## src/rtl/text_grid_ram.sv

```systemverilog
// Row/column character store with automatic clear sweep, CR/LF/BS-aware append
// cursor, row-0 tap outputs and a one-cycle drop indicator for rejected writes.
module text_grid_ram #(
  parameter int unsigned           DATA_WIDTH  = 8,
  parameter int unsigned           ROWS        = 4,
  parameter int unsigned           COLS        = 32,
  parameter int unsigned           TAPS        = 2,
  parameter logic [DATA_WIDTH-1:0] FILL        = '0,
  parameter bit                    FILTER_CTRL = 1'b1
) (
  input  logic                       clk,
  input  logic                       reset,
  input  logic                       clr,
  input  logic                       we,
  input  logic [$clog2(ROWS)-1:0]    w_row,
  input  logic [$clog2(COLS)-1:0]    w_col,
  input  logic [DATA_WIDTH-1:0]      din,
  input  logic                       app_we,
  input  logic [DATA_WIDTH-1:0]      app_din,
  input  logic [$clog2(ROWS)-1:0]    r_row,
  input  logic [$clog2(COLS)-1:0]    r_col,
  output logic [DATA_WIDTH-1:0]      dout,
  output logic [TAPS*DATA_WIDTH-1:0] tdout,
  output logic [$clog2(ROWS)-1:0]    cur_row,
  output logic [$clog2(COLS)-1:0]    cur_col,
  output logic                       busy,
  output logic                       wr_drop
);

  localparam int unsigned RW = $clog2(ROWS);
  localparam int unsigned CW = $clog2(COLS);
  localparam logic [RW-1:0] RowLast = RW'(ROWS - 1);
  localparam logic [CW-1:0] ColLast = CW'(COLS - 1);
  localparam logic [DATA_WIDTH-1:0] ChCr = DATA_WIDTH'(8'h0D);
  localparam logic [DATA_WIDTH-1:0] ChLf = DATA_WIDTH'(8'h0A);
  localparam logic [DATA_WIDTH-1:0] ChBs = DATA_WIDTH'(8'h08);

  localparam logic [0:0] StIdle  = 1'b0;
  localparam logic [0:0] StSweep = 1'b1;

  logic [DATA_WIDTH-1:0] mem [ROWS][COLS];

  logic [0:0]            state_q, state_d;
  logic [RW-1:0]         sr_q, sr_d;
  logic [CW-1:0]         sc_q, sc_d;
  logic [RW-1:0]         cr_q, cr_d;
  logic [CW-1:0]         cc_q, cc_d;
  logic                  drop_q, drop_d;
  logic [DATA_WIDTH-1:0] dout_q, dout_d;
  logic [TAPS*DATA_WIDTH-1:0] tdout_q;

  logic                  mem_we;
  logic [RW-1:0]         mem_row;
  logic [CW-1:0]         mem_col;
  logic [DATA_WIDTH-1:0] mem_din;

  logic w_ok;
  logic [RW-1:0] cr_inc;

  assign w_ok = (32'(w_row) < ROWS) && (32'(w_col) < COLS) &&
                !(FILTER_CTRL && ((din == ChCr) || (din == ChLf)));
  assign cr_inc = (cr_q == RowLast) ? '0 : cr_q + RW'(1);

  always_comb begin
    state_d = state_q;
    sr_d    = sr_q;
    sc_d    = sc_q;
    cr_d    = cr_q;
    cc_d    = cc_q;
    drop_d  = 1'b0;
    mem_we  = 1'b0;
    mem_row = '0;
    mem_col = '0;
    mem_din = '0;
    if (clr) begin
      // Any request coinciding with a clear is discarded.
      state_d = StSweep;
      sr_d    = '0;
      sc_d    = '0;
      cr_d    = '0;
      cc_d    = '0;
      drop_d  = we | app_we;
    end else if (state_q == StSweep) begin
      mem_we  = 1'b1;
      mem_row = sr_q;
      mem_col = sc_q;
      mem_din = FILL;
      drop_d  = we | app_we;
      if (sc_q == ColLast) begin
        sc_d = '0;
        if (sr_q == RowLast) begin
          sr_d    = '0;
          state_d = StIdle;
        end else begin
          sr_d = sr_q + RW'(1);
        end
      end else begin
        sc_d = sc_q + CW'(1);
      end
    end else if (we) begin
      mem_we  = w_ok;
      mem_row = w_row;
      mem_col = w_col;
      mem_din = din;
      drop_d  = !w_ok || app_we;
    end else if (app_we) begin
      if (app_din == ChCr) begin
        cc_d = '0;
      end else if (app_din == ChLf) begin
        cc_d = '0;
        cr_d = cr_inc;
      end else if (app_din == ChBs) begin
        if (cc_q != '0) cc_d = cc_q - CW'(1);
      end else begin
        mem_we  = 1'b1;
        mem_row = cr_q;
        mem_col = cc_q;
        mem_din = app_din;
        if (cc_q == ColLast) begin
          cc_d = '0;
          cr_d = cr_inc;
        end else begin
          cc_d = cc_q + CW'(1);
        end
      end
    end
  end

  always_comb begin
    dout_d = '0;
    if ((32'(r_row) < ROWS) && (32'(r_col) < COLS)) dout_d = mem[r_row][r_col];
  end

  always_ff @(posedge clk) begin
    if (mem_we) mem[mem_row][mem_col] <= mem_din;
  end

  always_ff @(posedge clk or negedge reset) begin
    if (!reset) begin
      state_q <= StSweep;
      sr_q    <= '0;
      sc_q    <= '0;
      cr_q    <= '0;
      cc_q    <= '0;
      drop_q  <= 1'b0;
      dout_q  <= '0;
    end else begin
      state_q <= state_d;
      sr_q    <= sr_d;
      sc_q    <= sc_d;
      cr_q    <= cr_d;
      cc_q    <= cc_d;
      drop_q  <= drop_d;
      dout_q  <= dout_d;
    end
  end

  for (genvar g = 0; g < TAPS; g++) begin : g_tap
    always_ff @(posedge clk or negedge reset) begin
      if (!reset) tdout_q[g*DATA_WIDTH +: DATA_WIDTH] <= '0;
      else        tdout_q[g*DATA_WIDTH +: DATA_WIDTH] <= mem[0][g];
    end
  end

  assign dout    = dout_q;
  assign tdout   = tdout_q;
  assign cur_row = cr_q;
  assign cur_col = cc_q;
  assign busy    = (state_q == StSweep);
  assign wr_drop = drop_q;

endmodule

```

## config.mk

```make
export PLATFORM = asap7
export DESIGN_NAME = text_grid_ram
export DESIGN_NICKNAME = d
export VERILOG_FILES = /design/src/rtl/text_grid_ram.sv
export SDC_FILE = /design/constraint.sdc
export NUM_CORES = 1
export LEC_CHECK = 0
export BUFFER_PORTS_ARGS = -buffer_cell BUFx2_ASAP7_75t_R
export CAP_MARGIN = 20
export CORE_MARGIN = 1
export CORE_UTILIZATION = 55
export CORNER = WC
export CTS_BUF_LIST = BUFx16f_ASAP7_75t_R
export DETAILED_ROUTE_END_ITERATION = 8
export GPL_TIMING_DRIVEN = 0
export PLACE_DENSITY = 0.73
export SLEW_MARGIN = 20
export SYNTH_ARGS = -nofsm -noshare
export SYNTH_HDL_FRONTEND = slang
export SYNTH_SLANG_ARGS = --single-unit
```

## constraint.sdc

```tcl
# times in ps, capacitances in fF
create_clock -name clk -period 1029 [get_ports clk]
set_clock_uncertainty 20 [all_clocks]
set_input_delay 51.45 -clock clk [delete_from_list [all_inputs] [get_ports clk]]
set_output_delay 51.45 -clock clk [all_outputs]
set_load 10 [all_outputs]
```

Yosys cells after proc, flatten, opt, wreduce, memory -nomap -nowiden
Memory sizes are Yosys's and may differ from the RTL's. A register that Yosys moved wholly into a read port is not among the register bits.
Index checks and enable logic that the tools add are counted.
- equality and inequality tests: 14
- mux-type cells: 67
- reduce and logical (&&, ||, !) cells: 13
- bitwise operators: 3
- magnitude comparators: 3
- add/subtract/negate cells: 5
- operator list (cell ; number):
    two-way mux 256 bit ; 1
    two-way mux 5 bit ; 19
    two-way mux 8 bit ; 10
    binary-select mux 8 bit (select 5 bit) ; 1
    demux 8 bit (select 5 bit) ; 1
    equality test 8 x 4 -> 1 bit (second input constant) ; 5
    two-way mux 2 bit ; 20
    two-way mux 1 bit ; 15
    greater-or-equal comparator 6 bit (second input constant) ; 2
    NOT 5 -> 6 bit ; 2
    adder 5 x 1 -> 5 bit (second input constant) ; 2
    equality test 5 bit (second input constant) ; 2
    less-than comparator 6 x 1 -> 1 bit (second input constant) ; 1
    inequality test 2 bit (second input constant) ; 3
    AND reduction 6 bit ; 1
    nonzero test 2 bit ; 3
    inequality test 5 x 4 -> 1 bit (second input constant) ; 1
    nonzero test 5 bit ; 1
    subtractor 5 x 1 -> 5 bit (second input constant) ; 1
    adder 2 x 1 -> 2 bit (second input constant) ; 2
    equality test 2 bit (second input constant) ; 2
    AND reduction 4 bit ; 1
    inequality test 3 bit (second input constant) ; 1
    nonzero test 3 bit ; 1
    other kinds (5) ; 7
- register bits: 24
- output and inout port bits: 33
- bits of input ports: 35
- memory bits (writable): 1024
- word-level logic and storage cells: 113
- memories: 1
- memory list (memory ; depth ; bits a word ; rd ports ; clocked after memory_dff ; write ports ; line ; text):
    mem ; 4 ; 256 ; 2 ; 1 ; 1 ; 41 ; logic [DATA_WIDTH-1:0] mem [ROWS][COLS];

Longest topological paths before layout
Gate-level depths: netlist of run 1.
- depth after elaboration: 14
- gate-level depth with buffers: 11
- gate-level depth less buffers: 7

Worst setup path before layout of run 1
No wires, ideal clock.
- path type: register to register
- from: register cc_q[2], in the netlist cur_col[2]
- to: memory mem[1][109] in the netlist's numbering
- stages on the path, launching flop included: 10
- period minus slack after synthesis: 602.0 ps
- buffers on the path: 3
- slack: 427.0 ps
- data arrival time: 552.1 ps
- library setup time: 29.9 ps
- data required time: 979.1 ps
- cells stage by stage: DFFASRHQNx1 INVx1 OA211x2 OA21x2 OR3x1 BUFx3 BUFx12f BUFx3 OR3x1 OAI21x1
- cells in the longest elaborated chain, start to end: 13
- elaborated cells on any way between the ends: 14
- classes of those cells: order compare: 2; mux: 10; bitwise: 1; reduce/logical: 1
- RTL lines (item ; line ; text):
    start: declaration ; 47 ; logic [CW-1:0] cc_q, cc_d;
    start signal: assignment ; 144 ; cc_q <= '0;
    start signal: assignment ; 152 ; cc_q <= cc_d;
    two-way mux 5 bit (*) ; 112 ; end else if (app_din == ChBs) begin
    two-way mux 5 bit (*) ; 109 ; end else if (app_din == ChLf) begin
    two-way mux 5 bit (*) ; 107 ; if (app_din == ChCr) begin
    two-way mux 5 bit (*) ; 106 ; end else if (app_we) begin
    two-way mux 5 bit (*) ; 100 ; end else if (we) begin
    two-way mux 5 bit (*) ; 83 ; end else if (state_q == StSweep) begin
    two-way mux 5 bit (*) ; 75 ; if (clr) begin
    NOT 5 -> 6 bit (not written as such) (*) ; 135 ; if (mem_we) mem[mem_row][mem_col] <= mem_din;
    greater-or-equal comparator 6 bit (not written as such) / less-than comparator 6 x 1 -> 1 bit (equally long branches) ; 135 ;
    logical AND 1 bit (not written as such) ; 135 ;
    two-way mux 8 bit (not written as such) ; 135 ;
    demux 8 bit (select 5 bit) (*) ; 135 ;
    two-way mux 256 bit (not written as such) (*) ; 135 ;
    end: declaration ; 41 ;
Mark *: on every way between the ends. The rest lies on a longest branch, timed or not.

Final worst setup path of run 1
- from: register state_q, in the netlist busy
- to: memory mem[0][7] in the netlist's numbering
- cells in the longest elaborated chain, start to end: 8
- elaborated cells on any way between the ends: 16
- classes of those cells: order compare: 2; mux: 12; bitwise: 1; reduce/logical: 1
- RTL lines (item ; line ; text):
    start: declaration ; 43 ; logic [0:0] state_q, state_d;
    start signal: assignment ; 140 ; state_q <= StSweep;
    start signal: assignment ; 148 ; state_q <= state_d;
    two-way mux 5 bit ; 83 ;
    two-way mux 5 bit ; 75 ;
    NOT 5 -> 6 bit (not written as such) ; 135 ;
    greater-or-equal comparator 6 bit (not written as such) / less-than comparator 6 x 1 -> 1 bit (equally long branches) ; 135 ;
    logical AND 1 bit (not written as such) ; 135 ;
    two-way mux 8 bit (not written as such) ; 135 ;
    demux 8 bit (select 5 bit) ; 135 ;
    two-way mux 256 bit (not written as such) ; 135 ;
Several ways; a longest one is shown, not always the timed one.

==> reports/qor.yml, run 1 <==
clocking:
  cts.htree.levels: 2
  cts_setup_buffers: 0
  cts_tree: "done"
  cts.repair.resized: 0
  ctsHoldBuffers: 14
  cts_made_buffers: 59
  clock_path_buffers: 3
  clock_latency_ps: 137
  path_clk_slew_ps: 23
  cts_root_buf: "BUFx16f"
  clkSinkCount: 1064
timing:
  rsz0062_at_grt: "no"
  fin_crit_sh: 0.667
  fmax_mhz: 1460
  setup_ws_ps: 343
  slew_headroom: 0.352
  setup_tns_ps: 0
  period_needed_ps: 686
  hold_violations: 0
  tightestPinTransition_ps: 207
  maxSlewViolCount: 0
  setup_violations: 0
worst_hold_path:
  hold_end: "busy"
  hold_class: "input port to flop"
  min_from: "clr"
  hold_depth: 4
critical_path:
  path_class: "flop to flop"
  worstPathMaxFanout: 10
  start_kind: "flop"
  cp.required_ps: 1112
  r2r_setup_slack_ps: 343
  critical_path_arrival_ps: 769
  regToRegStartpoint: "busy"
  regToRegEndpoint: "mem[0][7]"
  worstRegToRegCells: 9
  endpoint_kind: "flop"
synth:
  synth-compound-area-share: 0.271
  synth-seq-area-share: 0.400
  yosysUniqueCellTypes: 41
  syn_inst: 5913
  synth_top_flop_cell: "DFFHQNx1"
  asyncSetResetFlopFracSynth: 0.0376
  synthXorXnorAreaFrac: 0.00143
  synth_comb_area_leader: "compound AO/OA/AOI/OAI gates"
  ys.warnings.count: 1
  yosys.area_share.simple: 0.234
  netlist_area_um2: 785
  yosys.area_share.adder: 0
  synth_seq_cells: 1064
  synth_area_per_cell_um2: 0.133
die:
  core.rowCount: 139
  coreArea_um2: 1420
  boundaryPins: 68
  die_y_um: 39.8
  start_util: 0.554
  die_area_um2: 1580
  die_w_um: 39.8
routing:
  first_iter_violations: 2191
  vias: 67000
  viasPerCell: 10.3
  m2_length_um: 8500
  wl_m4_um: 6760
  wl_m3_um: 13700
  dr.pass1.iters: 8
  drc: 0
  wl_per_cell_um: 5.03
  antenna_left: 0
  drt-total-wl_um: 32600
grt:
  grt_usage: 0.238
  grt_pass1_wl_um: 42100
  grt_pass1_vias: 54600
  grt-ovfl-total: 0
  grt_max_degree: 25
placed_design:
  place_ws_ps: 307
  place_inst: 6364
  place_hpwl_um: 24500
  portBuffers: 62
  gp_congestion: 0.800
pwr:
  power-per-cell-area_nw_per_um2: 2340
  ir_drop_v: 0.00208
  power_leakage_nw: 10000
final_layout:
  final_cells: 6487
  antennaDiodeCount: 0
  areaGrowthSynthToFinish_pct: 5.44
  drive_above_1_share: 0.272
  fin_nets: 6126
run:
  cap_violations: 0
outcome:
  outcome: "finished, final reports clean"
[area by class of cell]
type,instances,area (µm²)
buffer,701,56.5
sequential,1064,314
tie,40,1.75
multi-input combinational,3760,398
clock inverter,47,4.90
tap,348,10.1
fill,7412,589
clock buffer,62,19.9
inverter,387,17.0
timing repair buffer,78,6.08
[how the worst max path moves through the flow]
stage | endpoint | startpoint | cells past startpoint | slack, ps
finish | mem[0][7] | busy | 9 | 343
CTS | mem[2][231] | busy | 9 | 356
detailed placement | dout[2] | r_col[0] | 11 | 307
global route | mem[2][199] | busy | 9 | 336
floorplan | mem[1][109] | cur_col[2] | 9 | 427
global placement | dout[2] | r_col[0] | 11 | 305
[through the flow]
| stage | util | instance area [µm²] | power [mW] | hold WS (ps) |
|---|---|---|---|---|
| 4_1_cts | 0.584 | 828 | 1.91 | 6.85 |
| 3_5_place_dp | 0.566 | 802 | 1.24 | 26.8 |
| 6_report | 0.584 | 828 | 1.93 | 19.9 |
| 2_1_floorplan | - | 787 | 1.18 | -11.4 |
| 5_1_grt | 0.584 | 828 | 1.95 | 21.9 |
| 3_3_place_gp | 0.566 | 801 | 1.24 | 53.8 |
[registers in the layout (all words and copies together), names as in the netlist]
signal   cells
busy         1
cur_col      5
cur_row      2
dout         8
mem       1024
sc_q         5
sr_q         2
tdout       16
wr_drop      1
[worst max-delay path, stage by stage, from the launching register on]
cell and delay, ps:
DFFASRHQNx1 98, INVx2 25, BUFx3 46, BUFx6f 41, AOI221x1 96, OR5x1 92
BUFx3 54, BUFx2 78, OR3x1 65, OAI21x1 15
[layer usage]
metal / vias to the layer above / track usage / part of all wire
M6: 59 / 0.0227 / 0.014
M2: 35500 / 0.448 / 0.26
M4: 1700 / 0.161 / 0.21
M5: 233 / 0.129 / 0.091
M7: - / 0.0132 / 0.0070
M3: 8121 / 0.426 / 0.42
M1: 21400 / - / -
[where the power goes]
group          internal (mW)  switching (mW)
clock                  0.341           0.372
sequential             0.984          0.0160
combinational         0.0773           0.135
[cells in the mapped netlist, types with 76 or more instances]
| master | number | area (µm²) |
|---|---|---|
| OAI21x1 | 1047 | 122 |
| AND2x2 | 103 | 9.01 |
| AOI211x1 | 76 | 13.3 |
| AO21x1 | 118 | 10.3 |
| OR3x1 | 586 | 51.3 |
| BUFx3 | 169 | 14.8 |
| AND3x1 | 92 | 8.05 |
| OR2x2 | 100 | 8.75 |
| OR4x1 | 592 | 60.4 |
| OA211x2 | 447 | 52.1 |
| INVx1 | 384 | 16.8 |
| BUFx2 | 504 | 36.7 |
| DFFHQNx1 | 1024 | 299 |
| NAND2x1 | 368 | 32.2 |
[cells by family (layout without fill, tap and decap cells)]
logic type / count (synthesis) / count (layout)
buffers and inverters: 1088 / 1275
AOI/OAI and AO/OA: 1810 / 1810
other: 1 / 40
DFF: 1064 / 1064
xor gates and xnor gates: 7 / 7
and+or+nand+nor: 1943 / 1943
[placed cells by master (no fill, tap or decap), types with 3 or more instances in the layout]
| cell type | count |
|---|---|
| OR4x1 | 592 |
| AOI21x1 | 19 |
| TIEHIx1 | 40 |
| XOR2x2 | 4 |
| BUFx12f | 10 |
| BUFx2 | 579 |
| OR2x2 | 100 |
| BUFx3 | 170 |
| BUFx6f | 19 |
| NOR2x1 | 18 |
| INVx1 | 395 |
| OA211x2 | 447 |
| AND5x2 | 8 |
| AO221x1 | 15 |
| AND4x1 | 10 |
| OR3x1 | 586 |
| BUFx16f | 62 |
| OAI21x1 | 1047 |
| NAND2x1 | 368 |
| DFFHQNx1 | 1024 |
| AND3x1 | 92 |
| INVx3 | 7 |
| AO32x1 | 3 |
| NOR2x2 | 52 |
| AOI211x1 | 76 |
| OA21x2 | 60 |
| AO22x1 | 7 |
| INVx6 | 3 |
| INVx5 | 4 |
| OA33x2 | 9 |
| XNOR2x2 | 3 |
| AOI221x1 | 4 |
| DFFASRHQNx1 | 40 |
| INVx2 | 17 |
| OR5x1 | 11 |
| AND2x2 | 103 |
| AO21x1 | 118 |
Note: power is estimated with default switching activity, not from simulation.
==> inputs of run 2 (changes only) <==
Settings changed: PLACE_DENSITY 0.73 to 0.76.
Clock period 1029 ps to 600 ps, I/O delays scaled along.
==> reports/qor.yml, run 2 (same netlist as run 1, synthesis figures left out) <==
critical_path:
  path_class: "input port to flop"
  r2r_setup_slack_ps: -15  # -358 ps
  endpoint_kind: "flop"
  worstRegToRegCells: 11  # +2
  regToRegEndpoint: "mem[2][74]"
  cp_slowest_cell: "AO221x1"
  regToRegStartpoint: "busy"
  crit_path_cell_trace: "BUFx2 -> INVx1 -> AND2x2 -> BUFx6f -> BUFx2 -> BUFx2 -> AO221x1 -> OA22x2 -> OA21x2 -> AO21x1 -> AND4x1"
  critical_path_arrival_ps: 689  # -81 ps
  cp-startpoint: "r_col[0]"
  cp.required_ps: 663  # -449 ps
  path_common_cell: "BUFx2"
  endpoint: "dout[2]"
  start_kind: "input port"
  worstPathMaxFanout: 10  # unchanged
  critPathMaxStageDelay_ps: 102  # +4 ps
grt:
  grt-ovfl-total: 0  # unchanged
  grt_usage: 0.235  # -0.00227
  grt_max_degree: 25  # unchanged
  grt_pass1_vias: 54800  # +0.42%
  grt_pass1_wl_um: 42100  # -0.16%
timing:
  setup_violations: 113  # +113
  slew_headroom: 0.369  # +0.0170
  rsz0062_at_grt: "yes"
  hold_violations: 0  # unchanged
  maxSlewViolCount: 0  # unchanged
  setup_ws_ps: -25.4  # -368 ps
  fin_crit_sh: 1.04
  whs_ps: 14.5  # -5.45 ps
  fmax_mhz: 1600
  period_needed_ps: 625
  tightestPinTransition_ps: 202  # -5.43 ps
placed_design:
  place_hpwl_um: 24200  # -1.3%
  portBuffers: 62  # unchanged
  gp_congestion: 0.785  # -1.8%
clocking:
  clock_path_buffers: 3  # unchanged
  cts.htree.levels: 2  # unchanged
  clkSinkCount: 1064  # unchanged
  path_clk_slew_ps: 22  # about the same
  cts_tree: "done"
  cts_made_buffers: 59  # unchanged
  cts_root_buf: "BUFx16f"
  clock_latency_ps: 132  # -4 ps
final_layout:
  final_common_cell: "OAI21x1"
  largest_reg_flops: 1024  # unchanged
  areaGrowthSynthToFinish_pct: 7.57
  antennaDiodeCount: 0  # unchanged
  drive_above_1_share: 0.283  # +0.0116
  nFillCells: 7279  # -1.8%
  regMostFlops: "mem"
  layout_common_cells: "OAI21x1, DFFHQNx1, OR4x1"
  fin_nets: 6187  # +1.0%
routing:
  viasPerCell: 10.5  # +1.8%
  dr.pass1.iters: 4  # -4
  first_iter_violations: 2255  # +2.9%
  wl_per_cell_um: 4.97  # -1.1%
  antenna_left: 0  # unchanged
  vias: 68900  # +2.8%
  drt-total-wl_um: 32600  # -0.17%
  drc: 0  # unchanged
worst_hold_path:
  hold_class: "input port to flop"
outcome:
  failed_checks: "setup timing"
  outcome: "complete, but fails checks"
die:
  coreArea_um2: 1420  # unchanged
  die_y_um: 39.8  # unchanged
  start_util: 0.554  # unchanged
  boundaryPins: 68  # unchanged
  die_area_um2: 1580  # unchanged
  die_w_um: 39.8  # unchanged
  core.rowCount: 139  # unchanged
pwr:
  ir_drop_v: 0.00355  # +71%
  power-per-cell-area_nw_per_um2: 3990  # +71%
  power_leakage_nw: 10600  # +5.4%
  p_total_mw: 3.37  # +74%
run:
  cap_violations: 0  # unchanged
## run 2: changes by cell type in the layout (fill, tap and decap cells not counted), sizes merged
| cell | previous run | this run |
|---|---|---|
| BUF | 841 | 908 |
| CKINVDC | 6 | 2 |
## run 2: per-stage QoR
step	setup slack (ps)	utilization	std cells	TNS (ps)	cell area, µm²
detailed placement	-99.9	0.566	6364	-30626	802
global route	-18.2	0.596	6550	-2635	844
global placement	-99.7	0.566	6362	-27105	801
floorplan	27.9	-	5952	0	787
CTS	-4.74	0.590	6521	-28.4	836
finish	-25.4	0.596	6550	-548	844
## run 2: layout make-up
type	count	area [µm²]	area share
clock inverters	43	3.35	0.00397
repair buffers	141	12.0	0.0143
flip-flops and latches	1064	314	0.372
inverters	387	17.0	0.0201
plain buffers	699	66.4	0.0786
tie cells	40	1.75	0.00207
clock buffers	68	21.8	0.0258
well taps	348	10.1	0.0120
multi-input cells	3760	398	0.471
## run 2: critical path, delay by kind of cell
kind	cells	cell delay, ps
buffers and inverters	5	298
AO/OA/AOI/OAI	4	214
AND/OR/NAND/NOR	2	124
## run 2: how the worst min path moves through the flow
stage	depth (start not counted)	end	startpoint	slack [ps]
2_1_floorplan	0	busy	reset	-33
3_3_place_gp	1	mem[0][103]	mem[0][103]	54
3_5_place_dp	1	cur_col[3]	reset	6
4_1_cts	4	dout[6]	r_col[4]	4
5_1_grt	4	dout[6]	r_col[4]	13
6_report	7	cur_col[4]	app_din[1]	14
## run 2: where the power goes
part           switching, mW  total [mW]  internal (mW)  leakage (nW)
clock                  0.631        1.26          0.628           522
sequential            0.0276        1.72           1.69          3480
combinational          0.235       0.386          0.145          6580
total                  0.894        3.37           2.46         10600
## run 2: per-layer routing
layer / wire length (µm) / part of all wire / up-vias / global-route usage
M1: - / - / 21500 / -
M2: 8350 / 0.26 / 36400 / 0.454
M3: 14000 / 0.43 / 8859 / 0.433
M4: 7190 / 0.22 / 1900 / 0.165
M5: 2800 / 0.086 / 213 / 0.118
M6: 207 / 0.0064 / 12 / 0.000350
M7: 12 / 0.00037 / - / 0.000491
## run 2: timing repair
| action | in CTS | in global routing |
|---|---|---|
| setup endpoints to repair | 1024 | 982 |
| setup buffers | 26 | 20 |
| pin swaps | 11 | 36 |
| cloned | 5 | 10 |
| hold buffers | 17 | 0 |
| gates resized for setup | 182 | 185 |
| endpoints found under the hold margin | 44 | 0 |
==> inputs of run 3 (changes only) <==
Settings changed: SKIP_CTS_REPAIR_TIMING set to 1.
==> reports/qor.yml, run 3 (same netlist as run 1, synthesis figures left out) <==
grt:
  grt_usage: 0.234  # -0.00113
  grt-ovfl-total: 0  # unchanged
  grt_pass1_wl_um: 41900  # -0.49%
  grt_max_degree: 25  # unchanged
  grt_pass1_vias: 54400  # -0.69%
die:
  start_util: 0.554  # unchanged
  core.rowCount: 139  # unchanged
  die_w_um: 39.8  # unchanged
  coreArea_um2: 1420  # unchanged
  die_y_um: 39.8  # unchanged
  die_area_um2: 1580  # unchanged
  boundaryPins: 68  # unchanged
clocking:
  cts_root_buf: "BUFx16f"
  clock_latency_ps: 130  # -2 ps
  path_clk_slew_ps: 22  # about the same
  clock_path_buffers: 3  # unchanged
  cts_made_buffers: 59  # unchanged
  cts.htree.levels: 2  # unchanged
  cts_tree: "done"
  clkSinkCount: 1064  # unchanged
final_layout:
  fin_nets: 6182  # -0.081%
  layout_common_cells: "OAI21x1, DFFHQNx1, OR4x1"
  drive_above_1_share: 0.282  # -0.00106
  antennaDiodeCount: 0  # unchanged
  final_util: 0.593  # -0.00311
  regMostFlops: "mem"
  largest_reg_flops: 1024  # unchanged
  final_common_cell: "OAI21x1"
  areaGrowthSynthToFinish_pct: 7.01
timing:
  fin_crit_sh: 1.05  # +0.00886
  tightestPinTransition_ps: 199  # -2.67 ps
  hold_violations: 0  # unchanged
  setup_violations: 731  # +550%
  period_needed_ps: 631  # +5.31 ps
  fmax_mhz: 1590  # -0.84%
  rsz0062_at_grt: "yes"
  setup_ws_ps: -30.7  # -5.31 ps
  maxSlewViolCount: 0  # unchanged
  slew_headroom: 0.377  # +0.00836
placed_design:
  place_ws_ps: -99.9  # unchanged
  gp_congestion: 0.785  # unchanged
  portBuffers: 62  # unchanged
  place_hpwl_um: 24200  # unchanged
routing:
  first_iter_violations: 2242  # -0.58%
  drt-total-wl_um: 32500  # -0.22%
  viasPerCell: 10.4  # -0.69%
  wl_per_cell_um: 4.96  # -0.15%
  dr.pass1.iters: 6  # +2
  antenna_left: 0  # unchanged
  m2_length_um: 8280  # -0.87%
  wl_m3_um: 13900  # -1.0%
  vias: 68400  # -0.76%
  drc: 0  # unchanged
  wl_m4_um: 7280  # +1.3%
run:
  cap_violations: 0  # unchanged
critical_path:
  worstPathMaxFanout: 10  # unchanged
  start_kind: "flop"
  cp_num_buf_inv: 2  # -3
  crit_family: "simple AND/OR/NAND/NOR gates"
  path_class: "flop to flop"
  critical_path_arrival_ps: 711  # +23 ps
  path_common_cell: "OR3x1"
  cp_slowest_cell: "DFFASRHQNx1"
  crit_path_cell_trace: "OR3x1 -> AO21x1 -> OA211x2 -> OR5x1 -> BUFx6f -> BUFx3 -> OR3x1 -> OAI21x1"
  cp.required_ps: 681  # +17 ps
  endpoint_kind: "flop"
  critPathMaxStageDelay_ps: 117  # +15 ps
pwr:
  p_total_mw: 3.35  # -0.41%
  power_leakage_nw: 10500  # -1.1%
  power-per-cell-area_nw_per_um2: 3990  # +0.11%
  ir_drop_v: 0.00352  # -0.83%
outcome:
  failed_checks: "setup timing"
  outcome: "complete, but fails checks"
worst_hold_path:
  hold_class: "input port to flop"
run 3: metal layers:
layer / share of wire / track usage
M2: 0.25 / 0.451
M3: 0.43 / 0.430
M4: 0.22 / 0.168
M5: 0.087 / 0.116
M6: 0.0077 / 0.000156
M7: 0.00031 / 0.000491
run 3: power breakdown:
part | switching, mW | leakage [nW] | total (mW) | internal (mW)
Sequential | 0.0280 | 3480 | 1.72 | 1.69
Combinational | 0.232 | 6450 | 0.374 | 0.135
Clock | 0.630 | 522 | 1.26 | 0.628
Total | 0.889 | 10500 | 3.35 | 2.45
run 3: cell type report:
cell class              instances  area (µm²)
fillers                      7303         577
multi-input cells            3760         398
flip-flops and latches       1064         314
plain buffers                 699        63.0
clock buffers                  68        21.8
inverters                     387        17.0
repair buffers                136        11.1
well taps                     348        10.1
clock inverters                43        3.35
tie cells                      40        1.75
run 3: worst paths after layout:
kind	startpoint	endpoint	slack [ps]	cells after the start
worst min register to register	mem[0][119]	mem[0][119]	55	1
max in group asynchronous	reset	dout[5]	459	8
worst min-delay path	app_din[1]	cur_col[2]	5	5
min in group asynchronous	reset	cur_col[1]	12	7
worst max-delay path	cur_col[1]	mem[0][3]	-31	8
worst max register to register	cur_col[1]	mem[0][3]	-31	8
run 3: metrics by stage:
step | TNS, ps | hold WS, ps | area [µm²] | instances
2_1_floorplan | 0 | -32.8 | 787 | 5952
3_5_place_dp | -30626 | 6.23 | 802 | 6364
6_report | -7624 | 4.60 | 840 | 6545
4_1_cts | -41262 | -142 | 827 | 6475
3_3_place_gp | -27105 | 53.9 | 801 | 6362
5_1_grt | -14901 | 3.23 | 840 | 6545
run 3: worst min-delay path: cells and delay by family:
kind / cells / cell delay [ps]
and+or+nand+nor: 2 / 56
AOI/OAI and AO/OA: 1 / 35
buffers and inverters: 2 / 55
